File: src/rtl/scan_display_pkg.sv
// Shared types and constants for the multiplexed seven-segment scanner.
// Holds the scan phase, digit count and the hex-to-segment table.
package scan_display_pkg;

    typedef enum logic {
        PH_ON    = 1'b0,
        PH_BLANK = 1'b1
    } phase_t;

    localparam int NUM_DIGITS = 4;

    // Segment patterns {g,f,e,d,c,b,a} for hex digits 0..F.
    localparam logic [6:0] SEG7_TABLE [16] = '{
        7'h3F, 7'h06, 7'h5B, 7'h4F,
        7'h66, 7'h6D, 7'h7D, 7'h07,
        7'h7F, 7'h6F, 7'h77, 7'h7C,
        7'h39, 7'h5E, 7'h79, 7'h71
    };

    function automatic int max2(input int a, input int b);
        return (a > b) ? a : b;
    endfunction

endpackage

File: src/rtl/scan_display_hex_to_seg7.sv
// Combinational nibble to seven-segment lookup.
// Output bit0 is segment a, bit6 is segment g, active-high.
module hex_to_seg7
    import scan_display_pkg::*;
(
    input  logic [3:0] nibble,
    output logic [6:0] seg
);

    assign seg = SEG7_TABLE[nibble];

endmodule

File: src/rtl/scan_display.sv
// Time-multiplexed 4-digit seven-segment driver with a double-buffered
// frame; new frames are swapped in only at the end of a full scan.
module scan_display
    import scan_display_pkg::*;
#(
    parameter int ON_CYCLES    = 48,
    parameter int BLANK_CYCLES = 16
) (
    input  logic        clk,
    input  logic        rst,
    input  logic [15:0] value,
    input  logic [3:0]  dp_in,
    input  logic [3:0]  mask_in,
    input  logic        load,
    output logic        ready,
    output logic [3:0]  digit,
    output logic [6:0]  seg,
    output logic        dp,
    output logic        frame_done
);

    localparam int TMAX = max2(ON_CYCLES, BLANK_CYCLES);
    localparam int TW   = (TMAX > 1) ? $clog2(TMAX) : 1;

    localparam logic [TW-1:0] ON_LAST    = TW'(ON_CYCLES - 1);
    localparam logic [TW-1:0] BLANK_LAST = TW'(BLANK_CYCLES - 1);
    localparam logic [1:0]    IDX_LAST   = 2'(NUM_DIGITS - 1);

    phase_t        phase;
    logic [1:0]    idx;
    logic [TW-1:0] timer;

    logic [15:0] act_value;
    logic [3:0]  act_dp;
    logic [3:0]  act_mask;

    logic [15:0] sh_value;
    logic [3:0]  sh_dp;
    logic [3:0]  sh_mask;
    logic        shadow_full;

    logic        on_end;
    logic        blank_end;
    logic        boundary;
    logic [3:0]  nibble;
    logic [6:0]  lut_seg;

    assign on_end    = (phase == PH_ON) && (timer == ON_LAST);
    assign blank_end = (phase == PH_BLANK) && (timer == BLANK_LAST);
    assign boundary  = blank_end && (idx == IDX_LAST);

    assign nibble = act_value[idx*4 +: 4];

    hex_to_seg7 u_hex_to_seg7 (
        .nibble (nibble),
        .seg    (lut_seg)
    );

    always_comb begin
        digit = 4'b0000;
        seg   = 7'h00;
        dp    = 1'b0;
        if (phase == PH_ON) begin
            digit = 4'b0001 << idx;
            seg   = act_mask[idx] ? 7'h00 : lut_seg;
            dp    = act_dp[idx] & ~act_mask[idx];
        end
    end

    assign ready      = ~shadow_full;
    assign frame_done = boundary;

    always_ff @(posedge clk) begin
        if (rst) begin
            phase       <= PH_ON;
            idx         <= 2'd0;
            timer       <= '0;
            act_value   <= '0;
            act_dp      <= '0;
            act_mask    <= '0;
            sh_value    <= '0;
            sh_dp       <= '0;
            sh_mask     <= '0;
            shadow_full <= 1'b0;
        end else begin
            unique case (phase)
                PH_ON: begin
                    if (on_end) begin
                        timer <= '0;
                        phase <= PH_BLANK;
                    end else begin
                        timer <= timer + 1'b1;
                    end
                end
                PH_BLANK: begin
                    if (blank_end) begin
                        timer <= '0;
                        phase <= PH_ON;
                        idx   <= idx + 1'b1;
                    end else begin
                        timer <= timer + 1'b1;
                    end
                end
                default: begin
                    timer <= '0;
                    phase <= PH_ON;
                end
            endcase

            // Transfer needs a full shadow, capture needs an empty one,
            // so the two can never fight over shadow_full.
            if (boundary && shadow_full) begin
                act_value   <= sh_value;
                act_dp      <= sh_dp;
                act_mask    <= sh_mask;
                shadow_full <= 1'b0;
            end

            if (load && !shadow_full) begin
                sh_value    <= value;
                sh_dp       <= dp_in;
                sh_mask     <= mask_in;
                shadow_full <= 1'b1;
            end
        end
    end

endmodule
File: config.mk
export PLATFORM = asap7
export DESIGN_NAME = scan_display
export DESIGN_NICKNAME = d
export VERILOG_FILES = /design/src/rtl/scan_display_pkg.sv /design/src/rtl/scan_display_hex_to_seg7.sv /design/src/rtl/scan_display.sv
export SDC_FILE = /design/constraint.sdc
export NUM_CORES = 1
export LEC_CHECK = 0
export ABC_AREA = 1
export BUFFER_PORTS_ARGS = -buffer_cell BUFx2_ASAP7_75t_R
export CORE_ASPECT_RATIO = 1.1
export CORE_UTILIZATION = 57
export CORNER = TC
export DETAILED_ROUTE_END_ITERATION = 12
export PLACE_DENSITY = 0.87
export SYNTH_ARGS = -nofsm -noshare
export SYNTH_HDL_FRONTEND = slang
export SYNTH_SLANG_ARGS = --single-unit
export TNS_END_PERCENT = 20
File: constraint.sdc
# times in ps, capacitances in fF
create_clock -name clk -period 300 [get_ports clk]
set_input_delay 30 -clock clk [delete_from_list [all_inputs] [get_ports clk]]
set_output_delay 30 -clock clk [all_outputs]
set_load 3 [all_outputs]
* After elaboration in Yosys (flattened, before gate mapping)
Memory sizes are Yosys's and may differ from the RTL's. Cells that the tools add are included.
Storage, ports and cells: bits in registers 58, bits in read-only memories 112, output and inout bits 14, logic and storage cells 51, memories 1
Cells by class: $add $sub $neg 2, magnitude comparators 2, eq/ne operators 3, shifts and indexed selects 2, muxes and demuxes 18, bitwise operators 5, reductions and logical operators 8
Memories:
- (name not given) | words 16, bits a word 7, rd ports 1, clocked after Yosys merged registers in 0, wr ports 0, RTL line scan_display_hex_to_seg7.sv:10 | assign seg = SEG7_TABLE[nibble];
Operators by type and width (number):
- 2-to-1 mux 7 bit | 4
- indexed part select 16 x 5 -> 4 bit | 1
- 2-to-1 mux 6 bit | 2
- one-hot mux 6 bit (2 select lines) | 1
- 2-to-1 mux 1 bit | 7
- adder 6 x 1 -> 6 bit (second input constant) | 1
- equality test 6 x 4 -> 1 bit (second input constant) | 1
- equality test 6 bit (second input constant) | 1
- greater-or-equal comparator 5 bit (second input constant) | 1
- logical AND 1 bit | 5
- inverter 4 -> 5 bit | 1
- binary-select mux 1 bit (select 2 bit) | 2
- 2-to-1 mux 4 bit | 1
- << shifter 1 x 2 -> 4 bit (first input constant) | 1
- less-than comparator 2 x 3 -> 1 bit (second input constant) | 1
- inverter 1 bit | 3
- adder 2 x 1 -> 2 bit (second input constant) | 1
- equality test 2 bit (second input constant) | 1
- one-hot mux 1 bit (2 select lines) | 1
- AND reduction 2 bit | 1
- nonzero test 2 bit | 1
- AND 1 bit | 1
- logical NOT 1 bit | 1

* Longest topological paths before layout
Gate-level depths: netlist of run 1.
depth after elaboration 7, mapped depth 10

* By module
From an unflattened synthesis of run 1, not the netlist that was laid out.
Second synthesis, totals: cell total of the unflattened synthesis 371, area total of the unflattened synthesis 49.047 um2
Modules (own cells, without submodules):
- scan_display | times used 1, cells an instance 331, area an instance 44.279 um2, seq. area each 16.913 um2
- hex_to_seg7 | times used 1, cells an instance 40, area an instance 4.768 um2, seq. area each 0.000 um2

* Worst setup path after synthesis of run 1
No wires, ideal clock.
path type register -> output, from register idx[0], to output port seg[0], arrival 247.2 ps, required time 270.0 ps, setup slack 22.8 ps, stages on the path, launching flop included 11, buffers on the path 1, cells stage by stage DFFHQNx1 > BUFx12f > INVx5 > NOR2x1 > OAI21x1 > NAND2x2 > INVx1 > NAND2x1 > NOR2x1 > NOR2x1 > AOI21x1
Between the ends: word-level cells in the longest chain between the ends 7, elaborated cells between the ends (all ways) 9
Ends and longest elaborated chain:
- from (decl) | RTL line scan_display.sv:30 | logic [1:0] idx;
- from (signal assigned) | RTL line scan_display.sv:99 | idx <= idx + 1'b1;
- indexed part select 16 x 5 -> 4 bit | RTL line scan_display.sv:52 | assign nibble = act_value[idx*4 +: 4];
- inverter 4 -> 5 bit (not written as such) | RTL line scan_display_hex_to_seg7.sv:10
- memory (16 x 7 bit)
- 2-to-1 mux 7 bit (not written as such) (2 in series) | RTL line scan_display_hex_to_seg7.sv:10
- 2-to-1 mux 7 bit * | RTL line scan_display.sv:65 | seg = act_mask[idx] ? 7'h00 : lut_seg;
- 2-to-1 mux 7 bit * | RTL line scan_display.sv:63 | if (phase == PH_ON) begin
- to (decl) | RTL line scan_display.sv:17 | output logic [6:0] seg,
Mark *: on every way between the ends. The rest lies on a longest branch, timed or not. The select of a mux whose other input is x is not followed.

* Worst setup path after layout of run 1
from register idx[0], to output port seg[2]
Same word-level chain as after synthesis.

==> results by group, run 1 <==
Run status
  – Status: complete, but fails checks
  – Violated checks: negative setup slack

Synth
  – Syn Inst Count: 373
  – Adder-Cell Fraction of Synth Area: 0
  – Simple-Gate Fraction of Synth Area: 0.2938
  – Syn. warnings: 1
  – Yosys reg bits: 58
  – Synth Net Count: 400
  – Post-synthesis instance area: about 47 µm²
  – Yosys cell types: 26
  – Seq/Total Area, Yosys: 0.3618
  – Largest family of logic cells by synthesized area: simple AND/OR/NAND/NOR gates
  – Post-synthesis xor/xnor area fraction: 0.006862
  – Compound-Gate Fraction of Synth Area: 0.2324
  – Syn_area_per_cell: 0.1253 µm²

Global routing
  – Global-route wire length before repair: approximately 1300 µm
  – Global route overflow: 0
  – Global Route Usage Sum: 0.08084
  – Vias in the first global route: 3085
  – Largest net degree at the start of global routing: 49

CTS
  – Reg clk slew, reported paths: 29 ps
  – Root buffer cell: BUFx2
  – Clk sink count: 58
  – Worst-Skew Late Latency: 60 ps
  – CTS tree: built
  – Number of buffers created by CTS: 9
  – CTS Buffer Depth: 2
  – Htree depth: 3

Routing
  – M4 Wirelength: 56 µm
  – Via density: 5.932
  – Final routed DRC violation total: 0
  – WL/cell: around 1.5 µm
  – First DRT Iteration DRCs: 42
  – Antenna viol nets, final: 0
  – First-pass iteration count of the detailed router: 4
  – WL M3: 401 µm
  – Vias post-DR: 3120
  – Final WL: 770 µm
  – M2 Wirelength: 289 µm

STA
  – Fin Hold WS: 10.99 ps
  – Fmax: 2797 MHz
  – RSZ-0062 raised after global routing: yes
  – Crit share post-route: 1.192
  – Final Max Slew Viols: 0
  – Final Hold Viols: 0
  – Worst-Margin Slew: 148.8 ps
  – Setup Viol. Count Final: 8
  – Max Clock Skew: roughly 6.2 ps
  – Relative slew slack: 0.5350
  – Fin Setup TNS: -412.2 ps
  – Tmin final: roughly 360 ps
  – Final worst slack: -57.59 ps

Final layout
  – FF+latch area: 16.91 µm²
  – Final-stage net count: 480
  – Area of the multi-input gates: 25.56 µm²
  – Antenna fix cells: 0
  – Filler Cells Inserted: 370
  – Area delta synth->final: 20.46%
  – Layout cell share with drive strength beyond 1: 0.3886
  – Final std cells w/o fill: ~530
  – Fin area: between 50 and 60 µm²

Floorplanning
  – Site row count: 34
  – Core Footprint: a little under 80 µm²
  – Die Area: 122.3 µm²
  – Die Ht: 11.50 µm
  – Initial Utilization: 0.5930
  – # IOs: 41
  – Die W: 10.63 µm

Power
  – Internal power: 0.0003468 W
  – Pwr Density: 8050 nW/µm²
  – LEAKAGE: 58.02 nW
  – Flop pwr share: 0.538
  – Peak VDD IR: 0.002626 V
  – Power share of the clock group: 0.367
  – Net switching power: 0.0001064 W
  – Switching Share: 0.2348
  – Comb pwr share: 0.095

Setup path
  – Worst setup path category: reg2out
  – Cell family with most CP delay: buffers and inverters
  – Buf/Inv on CP: 5
  – CP max stage delay: 68 ps
  – CP Capture Type: output pin
  – Req. time, crit path: 270 ps
  – Startpoint Class: register
  – CP Max Fanout: 6
  – Critical-path top delay cell: DFFHQNx1
  – Critical path data arrival time: 328 ps
  – CP Cell Sequence: BUFx6f -> INVx8 -> BUFx12f -> NOR2x2 -> OAI21x1 -> AND4x2 -> BUFx6f -> OAI21x1 -> AOI21x1 -> BUFx3

Placed design
  – Setup WS pre-CTS: -6.727 ps
  – Placed wire-length estimate: 545 µm
  – IO buf count: 40
  – Placed instance area: between 50 and 60 µm²
  – Placed insts: 477
  – Placer's final routability congestion estimate: roughly 0.57

Worst hold path
  – Hold Path Class: in2reg

Job
  – Max-cap violations: 0
-- metal layers --
layer  part of all wire  global-route usage
M7                    0                   0
M6                    0                   0
M5                0.029             0.02610
M4                0.073             0.03213
M3                 0.52              0.1689
M2                 0.38              0.1668
-- synth_stat cells --
| master | instances | area, µm² |
|---|---|---|
| XOR2x2 | 2 | 0.3208 |
| OA211x2 | 24 | 2.799 |
| INVx5 | 1 | 0.1021 |
| INVx1 | 47 | 2.056 |
| BUFx3 | 1 | 0.08748 |
| AND3x1 | 9 | 0.7873 |
| OAI21x1 | 14 | 1.633 |
| AND2x6 | 1 | 0.1750 |
| BUFx2 | 12 | 0.8748 |
| NAND2x2 | 5 | 0.7290 |
| AND2x2 | 10 | 0.8748 |
| NAND2x1 | 82 | 7.173 |
| BUFx6f | 3 | 0.4374 |
| NOR2x1 | 31 | 2.712 |
| NOR2x2 | 5 | 0.7290 |
| AO22x1 | 1 | 0.1312 |
| AOI211x1 | 2 | 0.3499 |
| OA21x2 | 4 | 0.4082 |
| BUFx12f | 4 | 1.050 |
| AO21x1 | 10 | 0.8748 |
| AOI21x1 | 40 | 4.666 |
| DFFHQNx1 | 58 | 16.91 |
| INVx3 | 1 | 0.07290 |
| BUFx4f | 2 | 0.2333 |
| AND2x4 | 3 | 0.4374 |
| AND4x2 | 1 | 0.1166 |
-- final timing paths --
check,start,to,slack (ps),depth (start not counted)
setup / recovery,idx[0],seg[2],-58,10
hold / removal,load,shadow_full,11,3
setup reg to reg,idx[0],act_value[2],28,8
hold reg to reg,timer[3],timer[3],65,2
-- repair_timing --
action	4_1_cts	5_1_grt
cloned	2	0
hold endpoints to repair	24	0
hold buffers	24	0
pin swaps	11	12
gates resized for setup	29	4
setup buffers	2	5
setup endpoints to repair	9	9
-- logic make-up after synthesis --
logic type / count (synthesis)
xor+xnor: 2
compound gates: 95
flops: 58
simple gates: 147
buf+inv: 71
-- stage by stage --
stage,total power (W),utilization
after floorplan,0.0002835,-
after global placement,0.0002909,0.6448
after detailed placement,0.0002912,0.6448
after CTS,0.0004539,0.7064
after global routing,0.0004645,0.7144
final,0.0004533,0.7144
-- final cells by class --
class,count,area share
clock buffer,16,0.02848
multi-input combinational,244,0.4539
sequential,58,0.3004
inverter,49,0.04169
timing repair inverter,1,0.001554
timing repair buffer,90,0.1388
tap,68,0.03521
-- flip-flops by register name, indices dropped and copies added (netlist names) --
name / count
act_value: 16
sh_value: 16
timer: 6
act_dp: 4
act_mask: 4
sh_dp: 4
sh_mask: 4
idx: 2
phase: 1
shadow_full: 1
-- power groups by stage --
stage	Clock (W)	Sequential [W]	Combinational, W
after floorplan	0	0.000253	0.0000302
after global placement	0	0.000254	0.0000373
after detailed placement	0	0.000254	0.0000376
after CTS	0.000167	0.000244	0.0000429
after global routing	0.000174	0.000245	0.0000455
final	0.000166	0.000244	0.0000431
-- placed cells by master (no fill, tap or decap), types with 4 or more instances in the layout --
cell	instances
NAND2x1	81
BUFx3	22
BUFx2	68
BUFx6f	9
OA21x2	4
OAI21x1	14
OA211x2	24
NAND2x2	6
NOR2x2	12
AO21x1	10
INVx1	42
AND2x2	9
AND3x1	8
AND2x4	4
AOI21x1	40
NOR2x1	24
DFFHQNx1	58
INVx2	5
-- worst register-to-register path: stages, from the launching register on --
cell	delay, ps
DFFHQNx1	68
BUFx6f	31
BUFx3	24
NOR2x2	16
AND3x4	36
NAND2x2	13
BUFx6f	29
AOI21x1	22
AND2x4	24
No activity file was read; power rests on OpenSTA's default activity.
==> run 2: changes to the inputs <==
--- a/config.mk
+++ b/config.mk
@@ -6,12 +6,12 @@
 export NUM_CORES = 1
 export LEC_CHECK = 0
 export ABC_AREA = 1
-export BUFFER_PORTS_ARGS = -buffer_cell BUFx2_ASAP7_75t_R
 export CORE_ASPECT_RATIO = 1.1
 export CORE_UTILIZATION = 57
 export CORNER = TC
 export DETAILED_ROUTE_END_ITERATION = 12
-export PLACE_DENSITY = 0.87
+export DONT_BUFFER_PORTS = 1
+export PLACE_DENSITY = 0.82
 export SYNTH_ARGS = -nofsm -noshare
 export SYNTH_HDL_FRONTEND = slang
 export SYNTH_SLANG_ARGS = --single-unit
==> results by group, run 2 (synthesis results as in run 1) <==
STA
  – Crit share post-route: 1.162 (-0.03032)
  – Max Clock Skew: 6.571 ps (+0.3960 ps)
  – Setup Viol. Count Final: 8 (unchanged)
  – Tmin final: 348.5 ps (-9.096 ps)
  – Fmax: 2869 MHz (+2.6%)
  – Worst-Margin Slew: 177.8 ps (+28.97 ps)
  – RSZ-0062 raised after global routing: yes
  – Final Max Slew Viols: 0 (unchanged)
  – Final Hold Viols: 0 (unchanged)
  – Relative slew slack: 0.4445 (-0.09052)
  – Final worst slack: -48.49 ps (+9.096 ps)

Power
  – Total design power: 0.0004724 W (+4.2%)
  – Peak VDD IR: 0.003357 V (+28%)
  – LEAKAGE: 53.34 nW (-8.1%)
  – Pwr Density: 8736 nW/µm² (+8.5%)

Worst hold path
  – Hold Startpoint: load
  – Hold Path Class: in2reg
  – WHS Path Cells: 3 (unchanged)
  – Hold worst-path end: shadow_full

Routing
  – Vias post-DR: 3122 (+0.064%)
  – First DRT Iteration DRCs: 34 (-19%)
  – M4 Wirelength: 64 µm (+14%)
  – First-pass iteration count of the detailed router: 4 (unchanged)
  – Antenna viol nets, final: 0 (unchanged)
  – WL M3: 393 µm (-2.0%)
  – WL/cell: 1.565 µm (+6.9%)
  – Via density: 6.170 (+4.0%)
  – Final WL: 792 µm (+2.9%)
  – M2 Wirelength: 311 µm (+7.6%)
  – Final routed DRC violation total: 0 (unchanged)

Floorplanning
  – Initial Utilization: 0.5930 (unchanged)
  – Die W: 10.63 µm (unchanged)
  – Die Ht: 11.50 µm (unchanged)
  – Core Footprint: 78.82 µm² (unchanged)
  – Site row count: 34 (unchanged)
  – Die Area: 122.3 µm² (unchanged)
  – # IOs: 41 (unchanged)

Final layout
  – Commonest non-fill, non-tap cell in the layout: NAND2x1
  – Final std cells w/o fill: 506 (-3.8%)
  – Area delta synth->final: 15.69%
  – Most frequent cells in the layout: 82 x NAND2x1, 59 x BUFx2, 57 x DFFHQNx1
  – Antenna fix cells: 0 (unchanged)
  – Final-stage net count: 460 (-4.2%)
  – Layout cell share with drive strength beyond 1: 0.3516 (-0.03705)
  – Top Registers: act_value: 16 flops, sh_value: 16 flops, timer: 6 flops
  – Fin area: 54.08 µm² (-4.0%)

Global routing
  – M3 GRT Util: 0.1614 (-0.007474)
  – M4 Use GR: 0.03380 (+0.001673)
  – Global Route Usage Sum: 0.08431 (+0.003462)
  – Global route overflow: 0 (unchanged)
  – Largest net degree at the start of global routing: 30 (-39%)
  – M2 Resource Use GR: 0.1924 (+0.02559)
  – Vias in the first global route: 2960 (-4.1%)
  – Grt peak-use layer: M2
  – Global-route wire length before repair: 1355 µm (+3.6%)

Setup path
  – Reg2reg end: act_dp[1]
  – Req. time, crit path: 270 ps (about the same)
  – R2R Setup Slk: 24 ps (-4 ps)
  – FF-to-FF path depth: 7 (-1)
  – CP Max Fanout: 6 (unchanged)
  – CP Cell Sequence: BUFx6f -> NOR2x1 -> INVx1 -> AOI21x1 -> NOR2x2 -> OAI21x1 -> NOR2x1 -> NOR2x1 -> AOI21x1
  – Worst path most repeated cell: NOR2x1
  – CP Capture Type: output pin
  – Critical-path top delay cell: DFFHQNx2
  – CP max stage delay: 82 ps (+14 ps)
  – Critical path data arrival time: 318 ps (-9 ps)
  – Worst setup path category: reg2out
  – Crit Reg-Reg Startpoint: idx[0]
  – Startpoint Class: register

CTS
  – CTS tree: built
  – Number of buffers created by CTS: 9 (unchanged)
  – Root buffer cell: BUFx2
  – Clk sink count: 58 (unchanged)
  – Worst-Skew Late Latency: 62 ps (+2 ps)
  – CTS Buffer Depth: 2 (unchanged)
  – Reg clk slew, reported paths: 31 ps (about the same)
  – Htree depth: 3 (unchanged)

Placed design
  – Placed wire-length estimate: 528.5 µm (-3.0%)
  – Placer's final routability congestion estimate: 0.5514 (-3.2%)
  – Placed insts: 432 (-9.4%)
  – Setup WS pre-CTS: 11.40 ps (+18.13 ps)
  – IO buf count: 0 (-100%)
  – Placed instance area: 47.30 µm² (-6.9%)

Run status
  – Violated checks: negative setup slack
  – Status: complete, but fails checks

Job
  – Max-cap violations: 0 (unchanged)
-- run 2: layout make-up --
| type | instances | area, µm² |
|---|---|---|
| fillers | 338 | 24.74 |
| clock buffers | 14 | 1.648 |
| well taps | 68 | 1.983 |
| clock inverters | 2 | 0.1458 |
| repair buffers | 71 | 5.803 |
| multi-input cells | 244 | 25.27 |
| flip-flops and latches | 58 | 16.93 |
| inverters | 49 | 2.304 |
-- run 2: metrics by stage --
step | util | hold WS (ps) | setup TNS (ps)
floorplan | - | 49.40 | 0
global placement | 0.6001 | 29.48 | 0
detailed placement | 0.6001 | 29.41 | 0
CTS | 0.6813 | 6.305 | -357.0
global route | 0.6861 | 3.199 | -457.5
finish | 0.6861 | 9.059 | -341.8
-- run 2: power breakdown --
| group | leakage (nW) | internal, W | switching [W] |
|---|---|---|---|
| Sequential | 13.0 | 0.000237 | 0.00000721 |
| Combinational | 38.2 | 0.0000237 | 0.0000217 |
| Clock | 2.20 | 0.0000974 | 0.0000850 |
-- run 2: critical path: cells and delay by family, from the launching register on --
kind / cells / cell delay, ps
compound gates: 3 / 56
buf+inv: 2 / 45
flops: 1 / 82
simple gates: 4 / 73
-- run 2: how the worst max path moves through the flow --
stage,slack [ps],start,cells after the start,end
3_5_place_dp,11,idx[0],9,seg[3]
2_1_floorplan,23,idx[0],10,seg[0]
3_3_place_gp,15,idx[0],6,act_mask[2]
6_report,-48,idx[0],9,seg[3]
5_1_grt,-64,idx[0],9,seg[3]
4_1_cts,-55,idx[0],9,seg[3]
-- run 2: layer usage --
metal,share of wire,vias up
M1,-,1304
M2,0.39,1656
M3,0.50,134
M4,0.081,28
M5,0.028,0
M6,0,0
M7,0,-
-- run 2: repair_timing --
item | 4_1_cts | 5_1_grt
endpoints found under the setup margin | 9 | 9
pin swaps | 7 | 12
hold buffers | 50 | 0
endpoints found under the hold margin | 55 | 0
gates cloned | 1 | 0
resized for setup | 16 | 2
setup buffers | 4 | 3
==> run 3: changes to the inputs <==
--- a/config.mk
+++ b/config.mk
@@ -9,6 +9,7 @@
 export CORE_ASPECT_RATIO = 1.1
 export CORE_UTILIZATION = 57
 export CORNER = TC
+export CTS_BUF_LIST = BUFx4_ASAP7_75t_R
 export DETAILED_ROUTE_END_ITERATION = 12
 export DONT_BUFFER_PORTS = 1
 export PLACE_DENSITY = 0.82
==> results by group, run 3 (synthesis results as in run 1) <==
Final layout
  – Most frequent cells in the layout: 82 x NAND2x1, 57 x DFFHQNx1, 50 x BUFx2
  – Utilization after layout: 0.6809 (-0.005180)
  – Antenna fix cells: 0 (unchanged)
  – Final-stage net count: 460 (unchanged)
  – Area delta synth->final: 14.82%
  – Top Registers: act_value: 16 flops, sh_value: 16 flops, timer: 6 flops
  – Commonest non-fill, non-tap cell in the layout: NAND2x1
  – Layout cell share with drive strength beyond 1: 0.3516 (unchanged)
  – Fin area: 53.67 µm² (-0.75%)

STA
  – Final worst slack: -44.71 ps (+3.783 ps)
  – Tmin final: 344.7 ps (-3.783 ps)
  – Fin Setup TNS: -312.6 ps (+29.25 ps)
  – Fmax: 2901 MHz (+1.1%)
  – Final Hold Viols: 0 (unchanged)
  – Max Clock Skew: 4.357 ps (-2.214 ps)
  – Final Max Slew Viols: 0 (unchanged)
  – Relative slew slack: 0.4528 (+0.008301)
  – RSZ-0062 raised after global routing: yes
  – Worst-Margin Slew: 175.1 ps (-2.656 ps)
  – Crit share post-route: 1.149 (-0.01261)
  – Setup Viol. Count Final: 8 (unchanged)

Placed design
  – Placed instance area: 47.30 µm² (unchanged)
  – IO buf count: 0 (unchanged)
  – Placer's final routability congestion estimate: 0.5514 (unchanged)
  – Placed wire-length estimate: 528.5 µm (unchanged)

Floorplanning
  – Die Ht: 11.50 µm (unchanged)
  – Site row count: 34 (unchanged)
  – Initial Utilization: 0.5930 (unchanged)
  – Die Area: 122.3 µm² (unchanged)
  – Core Footprint: 78.82 µm² (unchanged)
  – Die W: 10.63 µm (unchanged)
  – # IOs: 41 (unchanged)

Routing
  – M2 Wirelength: 318 µm (+2.3%)
  – Final WL: 779 µm (-1.6%)
  – Via density: 6.055 (-1.9%)
  – Final routed DRC violation total: 0 (unchanged)
  – WL/cell: 1.540 µm (-1.6%)
  – First-pass iteration count of the detailed router: 3 (-1)
  – Vias post-DR: 3064 (-1.9%)
  – First DRT Iteration DRCs: 42 (+24%)
  – Antenna viol nets, final: 0 (unchanged)
  – M4 Wirelength: 60 µm (-6.3%)
  – WL M3: 378 µm (-3.8%)

Setup path
  – Reg2reg end: act_dp[2]
  – Worst setup path category: reg2out
  – Req. time, crit path: 270 ps (about the same)
  – CP Max Fanout: 7 (+1)
  – Startpoint Class: register
  – FF-to-FF path depth: 6 (-1)
  – CP Capture Type: output pin
  – Crit Reg-Reg Startpoint: idx[0]
  – Critical path data arrival time: 315 ps (-4 ps)
  – R2R Setup Slk: 27 ps (+3 ps)

CTS
  – Number of buffers created by CTS: 9 (unchanged)
  – Reg clk slew, reported paths: 20 ps (-11 ps)
  – Htree depth: 3 (unchanged)
  – Clk sink count: 58 (unchanged)
  – CTS Buffer Depth: 2 (unchanged)
  – Worst-Skew Late Latency: 61 ps (about the same)
  – Root buffer cell: BUFx4
  – CTS tree: built

Global routing
  – Largest net degree at the start of global routing: 30 (unchanged)
  – Global Route Usage Sum: 0.08367 (-0.0006365)
  – Vias in the first global route: 2879 (-2.7%)
  – Global-route wire length before repair: 1342 µm (-0.96%)
  – Global route overflow: 0 (unchanged)

Worst hold path
  – Hold Startpoint: load
  – WHS Path Cells: 3 (unchanged)
  – Hold worst-path end: shadow_full
  – Hold Path Class: in2reg

Power
  – LEAKAGE: 52.63 nW (-1.3%)
  – Peak VDD IR: 0.002710 V (-19%)
  – Pwr Density: 8150 nW/µm² (-6.7%)

Run status
  – Violated checks: negative setup slack
  – Status: complete, but fails checks

Job
  – Max-cap violations: 0 (unchanged)
==> run 3: changes by cell type in the layout (fill, tap and decap cells not counted), sizes merged <==
cell and delta:
BUF -5, INV +5
==> run 3: layout make-up <==
type,count,area [µm²]
clock buffers,9,0.9185
well taps,68,1.983
multi-input cells,244,25.27
inverters,49,2.304
flip-flops and latches,58,16.93
fillers,346,25.15
repair buffers,71,5.803
clock inverters,7,0.4666
==> run 3: timing repair <==
| item | 4_1_cts | 5_1_grt |
|---|---|---|
| gates resized for setup | 15 | 3 |
| pin swaps | 6 | 10 |
| endpoints found under the setup margin | 9 | 8 |
| setup buffers | 4 | 3 |
| cloned | 1 | 0 |
| hold buffers | 48 | 2 |
| endpoints found under the hold margin | 55 | 2 |
==> run 3: critical path, cell delays in order (launching register included) <==
cell and delay (ps):
DFFHQNx2 79, BUFx6f 32, NOR2x2 14, INVx2 9, AOI21x1 17, NOR2x2 26
BUFx3 26, NAND2x1 13, OAI21x1 13, AOI21x1 25
==> run 3: power by group <==
| group | internal [W] | switching (W) |
|---|---|---|
| Combinational | 0.0000236 | 0.0000214 |
| Sequential | 0.000238 | 0.00000718 |
| Clock | 0.0000612 | 0.0000860 |
==> run 3: worst max-delay path by stage <==
stage / cells after the start / end / slack [ps] / startpoint
3_5_place_dp: 9 / seg[3] / 11 / idx[0]
3_3_place_gp: 6 / act_mask[2] / 15 / idx[0]
2_1_floorplan: 10 / seg[0] / 23 / idx[0]
6_report: 9 / seg[6] / -45 / idx[0]
4_1_cts: 9 / seg[3] / -50 / idx[0]
5_1_grt: 9 / seg[3] / -58 / idx[0]
==> run 3: stage by stage <==
stage	setup WS (ps)	total power, W	hold slack, ps	instances
final	-44.71	0.0004374	12.76	506
after global routing	-57.99	0.0004479	9.276	506
after CTS	-50.26	0.0004366	0.1785	501
after detailed placement	11.40	0.0002820	29.41	432
after global placement	14.89	0.0002815	29.48	432
after floorplan	22.76	0.0002835	49.40	373
==> run 3: layer usage <==
layer	up-vias	part of all wire	track usage
M3	142	0.49	0.1589
M4	25	0.077	0.02744
M2	1593	0.41	0.1966
M7	-	0	0
M1	1304	-	-
M6	0	0	0
M5	0	0.027	0.02778
